[src/rtl/credit_based_multichannel_fifo.sv]
// credit_based_multichannel_fifo: per-channel circular FIFOs drained round-robin
// under downstream credit flow control, with credit return pulses to upstream.
module credit_based_multichannel_fifo #(
  parameter int WIDTH = 8,
  parameter int DEPTH = 4,
  parameter int CHANNELS = 2,
  parameter int CREDIT_COUNT = 4,
  localparam int CW = CHANNELS > 1 ? $clog2(CHANNELS) : 1
) (
  input  logic                clock,
  input  logic                resetn,
  input  logic [WIDTH-1:0]    write_data,
  input  logic                write_valid,
  input  logic [CW-1:0]       write_channel,
  output logic [CHANNELS-1:0] write_credit,
  output logic [CHANNELS-1:0] full,
  output logic [CHANNELS-1:0] empty,
  output logic [WIDTH-1:0]    read_data,
  output logic                read_valid,
  output logic [CW-1:0]       read_channel,
  input  logic [CHANNELS-1:0] read_credit,
  output logic                overflow_error,
  output logic                credit_error
);
  localparam int PW = $clog2(DEPTH);
  localparam int KW = $clog2(CREDIT_COUNT + 1);
  logic [WIDTH-1:0] mem [CHANNELS][DEPTH];
  logic [PW:0] wptr [CHANNELS];
  logic [PW:0] rptr [CHANNELS];
  logic [KW-1:0] cnt [CHANNELS];
  logic [CW-1:0] last, grant, idx;
  logic grant_valid;
  logic [CHANNELS-1:0] elig, wr_hit, wr_en, deq, cr_bad;
  always_comb begin
    for (int c = 0; c < CHANNELS; c++) begin
      empty[c] = wptr[c] == rptr[c];
      full[c] = (wptr[c] ^ rptr[c]) == {1'b1, {PW{1'b0}}};
      elig[c] = !empty[c] && cnt[c] != '0;
      wr_hit[c] = write_valid && write_channel == CW'(c);
      wr_en[c] = wr_hit[c] && !full[c];
    end
  end
  // Scan from farthest to nearest so the channel right after last wins.
  always_comb begin
    grant_valid = 1'b0;
    grant = '0;
    idx = '0;
    for (int i = CHANNELS; i >= 1; i--) begin
      idx = CW'((int'(last) + i) % CHANNELS);
      if (elig[idx]) begin
        grant_valid = 1'b1;
        grant = idx;
      end
    end
    deq = '0;
    cr_bad = '0;
    for (int c = 0; c < CHANNELS; c++) begin
      deq[c] = grant_valid && grant == CW'(c);
      cr_bad[c] = read_credit[c] && !deq[c] && cnt[c] == KW'(CREDIT_COUNT);
    end
  end
  assign read_valid = grant_valid;
  assign read_channel = grant;
  assign read_data = mem[grant][rptr[grant][PW-1:0]];
  always_ff @(posedge clock)
    for (int c = 0; c < CHANNELS; c++)
      if (wr_en[c]) mem[c][wptr[c][PW-1:0]] <= write_data;
  always_ff @(posedge clock or negedge resetn) begin
    if (!resetn) begin
      for (int c = 0; c < CHANNELS; c++) begin
        wptr[c] <= '0;
        rptr[c] <= '0;
        cnt[c] <= KW'(CREDIT_COUNT);
      end
      last <= CW'(CHANNELS - 1);
      write_credit <= '0;
      overflow_error <= 1'b0;
      credit_error <= 1'b0;
    end else begin
      for (int c = 0; c < CHANNELS; c++) begin
        if (wr_en[c]) wptr[c] <= wptr[c] + 1'b1;
        if (deq[c]) rptr[c] <= rptr[c] + 1'b1;
        if (read_credit[c] && !deq[c] && !cr_bad[c]) cnt[c] <= cnt[c] + 1'b1;
        else if (deq[c] && !read_credit[c]) cnt[c] <= cnt[c] - 1'b1;
      end
      if (grant_valid) last <= grant;
      write_credit <= deq;
      if (|(wr_hit & full)) overflow_error <= 1'b1;
      if (|cr_bad) credit_error <= 1'b1;
    end
  end
endmodule

[config.mk]
export PLATFORM = asap7
export DESIGN_NAME = credit_based_multichannel_fifo
export DESIGN_NICKNAME = d
export VERILOG_FILES = /design/src/rtl/credit_based_multichannel_fifo.sv
export SDC_FILE = /design/constraint.sdc
export NUM_CORES = 1
export LEC_CHECK = 0
export ABC_AREA = 1
export BUFFER_PORTS_ARGS = -buffer_cell BUFx2_ASAP7_75t_R
export CAP_MARGIN = 20
export CORE_AREA = 0.8 0.8 12.5 12.7
export CORNER = TC
export DETAILED_ROUTE_END_ITERATION = 12
export DIE_AREA = 0 0 13.3 13.5
export GPL_TIMING_DRIVEN = 0
export PLACE_DENSITY = 0.73
export RECOVER_POWER = 100
export REMOVE_ABC_BUFFERS = 1
export SETUP_SLACK_MARGIN = 40.0
export SLEW_MARGIN = 20
export SYNTH_ARGS = -nofsm -noshare
export SYNTH_HDL_FRONTEND = slang
export SYNTH_SLANG_ARGS = --single-unit
[constraint.sdc]
# times in ps, capacitances in fF
create_clock -name clock -period 470 [get_ports clock]
set_clock_uncertainty 20 [all_clocks]
set_input_delay 94 -clock clock [delete_from_list [all_inputs] [get_ports clock]]
set_output_delay 94 -clock clock [all_outputs]
set_load 2 [all_outputs]
== Word-level counts from Yosys, hierarchy flattened ==
Memory sizes are Yosys's and may differ from the RTL's.
Cells that the tools add are included.

* Add/sub/neg operators: 10
* Eq/ne operators: 6
* Order comparisons: 8
* Bitwise gates (word level): 9
* Reductions and logical operators: 35
* Mux-type cells: 29

{| class="wikitable"
|+ Operator list
! cell !! count
|-
| $mux 32 || 4
|-
| $demux 8 s2 || 2
|-
| $mux 8 || 4
|-
| $reduce_or 32->1 || 1
|-
| $add 3x1->3 const B || 6
|-
| $logic_and 1x1->1 || 18
|-
| $bmux 8 s2 || 1
|-
| $eq 3x3->1 const B || 4
|-
| $mux 3 || 4
|-
| $mux 1 || 11
|-
| $logic_not 1->1 || 10
|-
| $ge 3x3->1 const B || 3
|-
| $not 2->3 || 3
|-
| $eq 3x3->1 || 2
|-
| $lt 3x1->1 const B || 2
|-
| $mux 2 || 3
|-
| $reduce_bool 3->1 || 2
|-
| $sub 3x1->3 const B || 2
|-
| $xor 3x3->3 || 2
|-
| $lt 1x2->1 const B || 2
|-
| $reduce_bool 2->1 || 2
|-
| $reduce_or 2->1 || 2
|-
| $add 1x1->1 const B || 2
|-
| $and 2x2->2 || 1
|-
| other kinds (3) || 4
|}

* Memories: 1
* Input bits: 14
* Register bits: 23
* Memory bits (writable): 64
* Output and inout port bits: 18

{| class="wikitable"
|+ Memory list
! name !! depth !! bits a word !! read ports !! clocked after memory_dff !! write ports !! RTL line !! RTL
|-
| mem || 2 || 32 || 1 || 0 || 1 || 27 || <nowiki>logic [WIDTH-1:0] mem [CHANNELS][DEPTH];</nowiki>
|}

== Depth between registers and ports, before layout ==
Gate-level depths: netlist of the first run.

* Depth in word-level cells: 15
* Depth in mapped cells: 12

== Worst setup path before layout of the first run ==
No wires, ideal clock.

* Path type: register to output
* From: register wptr[1] (netlist bit)
* To: output read_data[5]
* Arrival time: 325.8 ps
* Cell stages (with the launch flop): 12
* Required time: 356.0 ps
* Path slack: 30.2 ps
* Cells stage by stage: DFFASRHQNx1 XOR2x1 NOR2x1 AOI21x1 OAI21x1 BUFx6f NAND2x2 OAI21x1 BUFx6f AOI21x1 OAI21x1 NAND2x2

* Longest elaborated chain between the ends: 15

{| class="wikitable"
|+ Ends and longest elaborated chain
! element !! RTL line !! RTL
|-
| start, declared || 28 || <nowiki>logic [PW:0] wptr [CHANNELS];</nowiki>
|-
| start signal, assigned by index || 81 || <nowiki>if (wr_en[c]) wptr[c] <= wptr[c] + 1'b1;</nowiki>
|-
| $eq 3x3->1 (*) || 36 || <nowiki>empty[c] = wptr[c] == rptr[c];</nowiki>
|-
| $logic_not 1->1 (*) || 38 || <nowiki>elig[c] = !empty[c] && cnt[c] != '0;</nowiki>
|-
| $logic_and 1x1->1 (*) || 38 ||
|-
| $mux 1 (implied by the code) (2 in a row) || 50 || <nowiki>if (elig[idx]) begin</nowiki>
|-
| $mux 1 || 50 ||
|-
| $mux 1 (*) || 50 ||
|-
| $not 1->2 (implied by the code) || 64 || <nowiki>assign read_data = mem[grant][rptr[grant][PW-1:0]];</nowiki>
|-
| $mux 2 (implied by the code) (3 in a row) || 64 ||
|-
| $not 2->3 (implied by the code) || 64 ||
|-
| $bmux 8 s2 (*) || 64 ||
|-
| $mux 8 (implied by the code) (*) (2 in a row) || 64 ||
|-
| end, declared || 18 || <nowiki>output logic [WIDTH-1:0] read_data,</nowiki>
|}

Mark *: on every way between the ends. The rest lies on a longest branch, timed or not. The select of a mux whose other input is x is not followed.

== Worst setup path in the final report of the first run ==
* From: register wptr[1] (netlist bit)
* To: output read_data[4]

The elaborated chain is that of the path after synthesis.

==> results of run 1 <==
==> what timing repair did <==
action                     4_1_cts  5_1_grt
setup endpoints to repair        9        9
pin swaps                       12        6
setup buffers                   33        5
resized for setup               22        7
gates cloned                     3        0
==> worst min path at each step <==
stage	start	end	slack (ps)	cells after the start
after floorplan	resetn	cnt[2]	47	0
after global placement	last	write_credit[0]	50	1
after detailed placement	last	write_credit[0]	51	1
after CTS	resetn	cnt[1]	20	1
after global routing	resetn	cnt[1]	18	1
final	resetn	cnt[0]	22	1
==> per-layer routing <==
layer	vias up	part of all wire [%]	routed length [um]
M3	150	52	596
M2	2394	40	453
M6	0	0	0
M7	-	0	0
M5	0	1.5	17
M1	1776	-	-
M4	21	6.5	74
==> registers in the layout, summed over array words and instances (netlist names) <==
register and flops:
mem 64, cnt 6, rptr 6, wptr 6, write_credit 2, credit_error 1, last 1, overflow_error 1
==> cells in the mapped netlist, types with 3 or more instances <==
cell           n  share of area [%]
NAND2x1       24                3.2
BUFx3         12                1.6
OR3x1          3               0.39
NOR2x1       128                 17
BUFx2         10                1.1
XNOR2x2        7                1.7
NAND2x2        4               0.88
BUFx6f         4               0.88
DFFHQNx1      64                 28
INVx1         59                3.9
AND3x1         9                1.2
XOR2x2        15                3.6
AO21x1        75                9.9
OAI21x1       26                4.6
DFFASRHQNx1   23                 13
AOI21x1       39                6.8
==> per-stage QoR <==
| step | instances | setup TNS [ps] |
|---|---|---|
| floorplan | 511 | -4828 |
| global placement | 630 | -6650 |
| detailed placement | 642 | -466 |
| CTS | 694 | -280 |
| global route | 699 | -427 |
| finish | 699 | -295 |
==> critical path, stage by stage, from the launching register on <==
cell and delay (ps):
DFFASRHQNx1 71, XOR2x1 28, NOR2x1 16, AOI21x1 19, OAI21x1 20, BUFx3 27, NAND2x2 12, OAI21x1 23
BUFx6f 27, BUFx6f 21, NOR2x1 14, OAI21x1 13, NAND2x1 15, BUFx3 20
==> layout by cell type, fill, tap and decap left out, types with 15 or more instances in the layout <==
master / Yosys / routed
OAI21x1: 26 / 26
BUFx2: 10 / 27
DFFHQNx1: 64 / 64
DFFASRHQNx1: 23 / 23
NOR2x1: 128 / 126
AOI21x1: 39 / 39
XOR2x2: 15 / 15
TIEHIx1: 1 / 23
INVx1: 59 / 57
BUFx3: 12 / 39
NAND2x1: 24 / 23
AO21x1: 75 / 75
==> cell type report <==
type	count	area, um2	share of cell area [%]
inverters	60	2.70	3.43
well taps	88	2.57	3.27
tie cells	23	1.01	1.28
clock inverters	1	0.0729	0.0928
clock buffers	15	1.90	2.41
flip-flops and latches	87	27.4	34.9
repair buffers	84	8.73	11.1
multi-input cells	341	34.2	43.5
==> kinds of logic (layout without fill, tap and decap cells) <==
family / after synthesis / in the layout / synth area share, %
simple gates: 171 / 171 / 22.9
compound gates: 145 / 145 / 22.2
flops: 87 / 87 / 41.2
buf+inv: 86 / 160 / 7.53
xor+xnor: 25 / 25 / 6.10
other cells: 1 / 23 / 0.0658
==> flow_summary.yaml, run 1 <==
floorplan:
  dieHeight_um: 13.5
  die_w_um: 13.3
  start_util_pct: 47.9
  pin_count: 32
  fp.dieArea_um2: 180
  core_um2: 139
  rows: 44
timing:
  holdWs_ps: 21.9
  min_period_ps: 508
  slew_headroom_pct: 47.0
  timing.fmax_mhz: 1970
  maxSlewViolCount: 0
  final-setup-viol-count: 8
  min_period_over_period_pct: 108
  hold_viol_final: 0
  setup_ws_ps: -38.3
  grt_setup_unrepaired: "yes"
  worstMarginPinSlew_ps: 170
routing:
  wl_per_cell_um: 1.63
  ant_nets: 0
  drt-initial-drc-count: 69
  firstDrtPassIters: 2
  wirelength_um: 1140
  vias: 4341
  drc: 0
  viasPerCell: 6.21
worst_setup_path:
  cp-endpoint: "read_data[4]"
  r2r-start: "rptr[0]"
  start_kind: "flip-flop"
  required_ps: 356
  critPathKind: "flip-flop to output port"
  startpoint: "wptr[1]"
  path_max_fanout: 6
  crit_arrival_ps: 394
  end_kind: "output port"
  r2r_cells: 6
  reg2reg_setup_slack_ps: 81
  r2r_end: "wptr[2]"
global_routing:
  grt_use_m4_pct: 2.82
  grt_first_pass_wirelength_um: 1900
  grt_usage_pct: 8.34
  grt_start_max_net_pins: 24
  grt_most_used_layer: "M3"
  m3_usage_pct: 18.3
  grt_overflow: 0
  use_m2_pct: 17.5
  grt_pass1_vias: 4178
run:
  cap_violations: 0
clock_tree:
  cts_tree: "built"
  cts_buffers: 9
  h-tree-depth: 3
  cts-root-buf: "BUFx4"
  clock_sinks: 87
  clockBufferDepth: 2
  worstSkewPairLatency_ps: 65
  clkTransAtPathRegs_ps: 26
  ctsHoldBuffers: 0
cells_and_area:
  n_antenna_cell: 0
  fin_util_pct: 56.7
  drive_gt1_share_pct: 22.6
  final_nets: 620
  synthToLayoutAreaGrowth_pct: 18.2
  fill_cells: 699
  final_area_um2: 78.5
synthesis:
  yosysSeqAreaShare_pct: 41.2
  ys_types: 26
  synth-seq-cells: 87
  synth_ff_type: "DFFHQNx1"
  async_reset_ff_share_pct: 26.4
  synth_warnings: 1
  syn_inst: 515
  syn_area_um2: 66.4
  synth_area_per_cell_um2: 0.129
place:
  preCtsSetupSlack_ps: -69.0
  hpwl_um: 751
  portBuffers: 31
  place_congestion: 0.513
  post_dp_cell_area_um2: 71.6
status:
  failed_checks: "setup timing"
  run_status: "finished, violations left"
min_path:
  hp-class: "primary input to async pin"
Power of run 1 is not shown: default switching activity piles up to over one toggle a cycle in this logic, so the estimate is an artifact.
==> inputs of run 2 (changes only) <==
--- a/config.mk
+++ b/config.mk
@@ -8,10 +8,10 @@
 export ABC_AREA = 1
 export BUFFER_PORTS_ARGS = -buffer_cell BUFx2_ASAP7_75t_R
 export CAP_MARGIN = 20
-export CORE_AREA = 0.8 0.8 12.5 12.7
+export CORE_AREA = 1 1 12.7 12.9
 export CORNER = TC
 export DETAILED_ROUTE_END_ITERATION = 12
-export DIE_AREA = 0 0 13.3 13.5
+export DIE_AREA = 0 0 13.7 13.9
 export GPL_TIMING_DRIVEN = 0
 export PLACE_DENSITY = 0.73
 export RECOVER_POWER = 100
==> run 2 against run 1 <==
Non-clock buffer count decreased by 5. Wire length is 6.5% lower. Maximum frequency is 1.1% lower. Count of clock-buffer cells in the layout shrank 1. Worst setup slack got worse by 5.5 ps. Register-to-register slack got worse by 7 ps. The run still ends with setup timing unresolved. Cell count down 1.0%. Via count is 1.5% lower. Die area rose by 6.1%. Critical endpoint is now read_data[5]. Critical path depth decreased by 1. Design area shrank 0.72%.
==> flow_summary.yaml, run 2 (synthesized netlist as in run 1, its figures left out) <==
worst_setup_path:
  r2r_cells: 8
  start_kind: "flip-flop"
  path_max_fanout: 8
  crit_arrival_ps: 400
  required_ps: 356
  critPathKind: "flip-flop to output port"
  end_kind: "output port"
clock_tree:
  clkTransAtPathRegs_ps: 25
  h-tree-depth: 3
  clockBufferDepth: 2
  ctsHoldBuffers: 0
  cts_buffers: 9
  cts_tree: "built"
  clock_sinks: 87
  worstSkewPairLatency_ps: 65
  cts-root-buf: "BUFx4"
global_routing:
  grt_usage_pct: 7.30
  grt_pass1_vias: 4058
  grt_first_pass_wirelength_um: 1820
  grt_overflow: 0
  grt_start_max_net_pins: 24
status:
  failed_checks: "setup timing"
  run_status: "finished, violations left"
floorplan:
  start_util_pct: 49.1
  core_um2: 135
  fp.dieArea_um2: 190
  die_w_um: 13.7
  pin_count: 32
  rows: 43
  dieHeight_um: 13.9
timing:
  maxSlewViolCount: 0
  setup_ws_ps: -43.8
  worstMarginPinSlew_ps: 171
  hold_viol_final: 0
  min_period_over_period_pct: 109
  grt_setup_unrepaired: "yes"
  final-setup-viol-count: 8
  setup_tns_ps: -332
  timing.fmax_mhz: 1950
  slew_headroom_pct: 46.6
  min_period_ps: 514
cells_and_area:
  drive_gt1_share_pct: 22.4
  mostFrequentLayoutCells: "NOR2x1 (124), AO21x1 (75), DFFHQNx1 (64)"
  fill_cells: 692
  regArea_um2: 27.4
  fin_util_pct: 57.6
  final_nets: 615
  multiInputGateArea_um2: 34.4
  synthToLayoutAreaGrowth_pct: 17.4
  largest_reg_flops: 64
  n_antenna_cell: 0
  layoutNonFillerInstCount: 692
  layout_commonest_cell: "NOR2x1"
routing:
  wl_m4_um: 64
  vias: 4277
  drc: 0
  wl_per_cell_um: 1.54
  wl_m3_um: 553
  firstDrtPassIters: 2
  viasPerCell: 6.18
  m2Wirelength_um: 422
  wirelength_um: 1070
  drt-initial-drc-count: 74
  ant_nets: 0
min_path:
  hp-class: "primary input to async pin"
place:
  place_congestion: 0.501
  dp.cells: 639
  portBuffers: 31
  hpwl_um: 736
run:
  cap_violations: 0
==> run 2: changes by cell type in the layout (fill, tap and decap cells not counted), sizes merged <==
cell | before | now
INV | 61 | 62
BUF | 99 | 93
==> run 2: final cells by class <==
type | count | share of cell area [%]
multi-input cells | 341 | 44.1
flip-flops and latches | 87 | 35.1
repair buffers | 79 | 10.5
inverters | 60 | 3.44
well taps | 86 | 3.22
clock buffers | 14 | 2.21
tie cells | 23 | 1.29
clock inverters | 2 | 0.187
==> run 2: worst max-delay path: stages (launching register included) <==
cell         delay, ps
DFFASRHQNx1         72
XOR2x1              28
NOR2x1              16
AOI21x1             19
OAI21x1             24
BUFx3               28
NAND2x2             13
OAI21x1             28
INVx3               35
NOR2x1              18
OAI21x1             19
NAND2x2             11
BUFx6f              18
==> run 2: through the flow <==
| stage | hold WS [ps] | area [um2] | setup slack (ps) |
|---|---|---|---|
| final | 20.5 | 78.0 | -43.8 |
| after global placement | 51.3 | 69.8 | -571 |
| after global routing | 18.7 | 78.0 | -62.1 |
| after CTS | 20.2 | 76.9 | -43.5 |
| after detailed placement | 51.6 | 71.4 | -67.7 |
| after floorplan | 47.3 | 65.0 | -424 |
==> run 2: routing by layer <==
layer	vias to the layer above	track usage, %	part of all wire [%]
M5	0	2.61	2.4
M6	0	0	0
M1	1766	-	-
M7	-	0	0
M3	152	15.4	52
M2	2330	15.6	40
M4	29	1.91	6.0
==> run 2: worst paths after layout <==
check,start,end,slack (ps)
max,rptr[1],read_data[5],-44
min,resetn,cnt[1],21
max reg2reg,rptr[0],mem[1][19],74
min reg2reg,last,write_credit[0],46
max in group asynchronous,resetn,cnt[5],354
min in group clock,write_data[6],mem[1][30],38
==> run 2: what timing repair did <==
action | 4_1_cts | 5_1_grt
setup endpoints to repair | 9 | 9
cloned | 0 | 0
pin swaps | 18 | 14
gates resized for setup | 16 | 10
setup buffers | 30 | 7
Power of run 2 is left out for the same reason.
==> inputs of run 3 (changes only) <==
--- a/config.mk
+++ b/config.mk
@@ -8,12 +8,12 @@
 export ABC_AREA = 1
 export BUFFER_PORTS_ARGS = -buffer_cell BUFx2_ASAP7_75t_R
 export CAP_MARGIN = 20
-export CORE_AREA = 1 1 12.7 12.9
+export CORE_AREA = 1 1 14 14.2
 export CORNER = TC
 export DETAILED_ROUTE_END_ITERATION = 12
-export DIE_AREA = 0 0 13.7 13.9
+export DIE_AREA = 0 0 15 15.2
 export GPL_TIMING_DRIVEN = 0
-export PLACE_DENSITY = 0.73
+export PLACE_DENSITY = 0.62
 export RECOVER_POWER = 100
 export REMOVE_ABC_BUFFERS = 1
 export SETUP_SLACK_MARGIN = 40.0
==> run 3 against run 2 <==
The run still ends with setup timing unresolved. Sequential cell count unchanged. Global-route usage shrank 0.69 points. Critical path depth up 3. Register-to-register slack better by 4 ps. Maximum frequency is 1.4% lower. Die area grew 20%. Count of clock-buffer cells in the layout is 2 higher. Worst setup slack worse by 7.3 ps. Worst hold slack worse by 0.67 ps. Core utilization shrank 10 points. First-iteration DRC count down 47%. Via count rose by 1.9%. Critical endpoint is now read_data[0]. Largest cell class unchanged.
==> flow_summary.yaml, run 3 (synthesized netlist as in run 1, its figures left out) <==
cells_and_area:
  layout_commonest_cell: "NOR2x1"
  final_nets: 617
  drive_gt1_share_pct: 22.7
  largest_reg_flops: 64
  fin_util_pct: 47.1
  layoutNonFillerInstCount: 704
  synthToLayoutAreaGrowth_pct: 19.0
  n_antenna_cell: 0
  mostFrequentLayoutCells: "NOR2x1 (121), AO21x1 (75), DFFHQNx1 (64)"
  multiInputGateArea_um2: 34.4
  fill_cells: 805
  regArea_um2: 27.4
routing:
  vias: 4359
  firstDrtPassIters: 3
  drc: 0
  wirelength_um: 1160
  wl_per_cell_um: 1.65
  viasPerCell: 6.19
  drt-initial-drc-count: 39
  ant_nets: 0
global_routing:
  grt_first_pass_wirelength_um: 1930
  grt_overflow: 0
  grt_start_max_net_pins: 24
  grt_pass1_vias: 4158
  grt_usage_pct: 6.61
timing:
  maxSlewViolCount: 0
  hold_viol_final: 0
  slew_headroom_pct: 45.8
  final-setup-viol-count: 8
  setup_ws_ps: -51.1
  min_period_over_period_pct: 111
  timing.fmax_mhz: 1920
  grt_setup_unrepaired: "yes"
  min_period_ps: 521
  worstMarginPinSlew_ps: 173
  holdWs_ps: 19.8
clock_tree:
  ctsHoldBuffers: 0
  cts_buffers: 9
  cts-root-buf: "BUFx4"
  worstSkewPairLatency_ps: 65
  h-tree-depth: 3
  clock_sinks: 87
  cts_tree: "built"
  clockBufferDepth: 2
  clkTransAtPathRegs_ps: 25
floorplan:
  fp.dieArea_um2: 228
  die_w_um: 15
  dieHeight_um: 15.2
  core_um2: 168
  start_util_pct: 39.6
  pin_count: 32
  rows: 48
worst_setup_path:
  critPathKind: "flip-flop to output port"
  r2r_end: "mem[1][25]"
  r2r_cells: 7
  end_kind: "output port"
  path_max_fanout: 5
  r2r-start: "wptr[1]"
  worstPathCellList: "XNOR2x2 > INVx2 > OAI21x1 > OAI21x1 > BUFx6f > BUFx12f > BUFx12f > BUFx12f > BUFx12f > NOR2x1 > AOI21x1 > NOR2x1 > OAI21x1 > NAND2x1 > BUFx3"
  required_ps: 356
  max_stage_delay_ps: 68
  crit_top_cell: "BUFx12f"
  crit_arrival_ps: 407
  cp_slowest_cell: "DFFASRHQNx1"
  reg2reg_setup_slack_ps: 78
  start_kind: "flip-flop"
run:
  cap_violations: 0
place:
  hpwl_um: 773
  preCtsSetupSlack_ps: -109
  portBuffers: 31
  place_congestion: 0.530
  dp.cells: 650
min_path:
  hp-class: "primary input to async pin"
status:
  run_status: "finished, violations left"
  failed_checks: "setup timing"
[run 3: cell types whose count changed in the layout (fill, tap and decap cells not counted), sizes merged]
cell and change:
INV -2, BUF +4
[run 3: cell type report]
cell class,instances,area share (%)
timing repair buffer,81,10.8
sequential,87,34.6
inverter,60,3.37
tie,23,1.27
clock buffer,16,2.84
multi-input combinational,341,43.5
tap,96,3.54
[run 3: timing repair]
| item | 4_1_cts | 5_1_grt |
|---|---|---|
| endpoints found under the hold margin | 0 | 0 |
| endpoints found under the setup margin | 9 | 8 |
| pin swaps | 13 | 12 |
| gates cloned | 3 | 1 |
| gates resized for setup | 23 | 6 |
| setup buffers | 30 | 4 |
[run 3: how the worst max path moves through the flow]
stage,startpoint,to,slack (ps)
finish,wptr[5],read_data[0],-51
floorplan,wptr[4],read_data[5],-424
global placement,wptr[4],read_data[6],-593
CTS,cnt[4],read_data[0],-55
global route,cnt[4],read_data[4],-72
detailed placement,wptr[4],read_data[3],-109
[run 3: layer usage]
metal | vias up | GRT usage [%] | routed length [um]
M1 | 1771 | - | -
M2 | 2419 | 15.1 | 490
M3 | 150 | 13.1 | 570
M4 | 19 | 2.56 | 78
M5 | 0 | 1.49 | 21
M6 | 0 | 0 | 0
M7 | - | 0 | 0
[run 3: critical path, delay by kind of cell (launching register included)]
| kind | cells | cell delay, ps |
|---|---|---|
| flops | 1 | 68 |
| simple gates | 3 | 35 |
| compound gates | 4 | 66 |
| buf+inv | 7 | 123 |
| xor+xnor | 1 | 45 |
[run 3: per-stage QoR]
stage	cell area [um2]	TNS [ps]
3_3_place_gp	70.1	-6798
3_5_place_dp	71.9	-645
4_1_cts	78.4	-427
5_1_grt	79.1	-555
6_report	79.1	-390
2_1_floorplan	65.0	-4828
Power of run 3 is left out for the same reason.
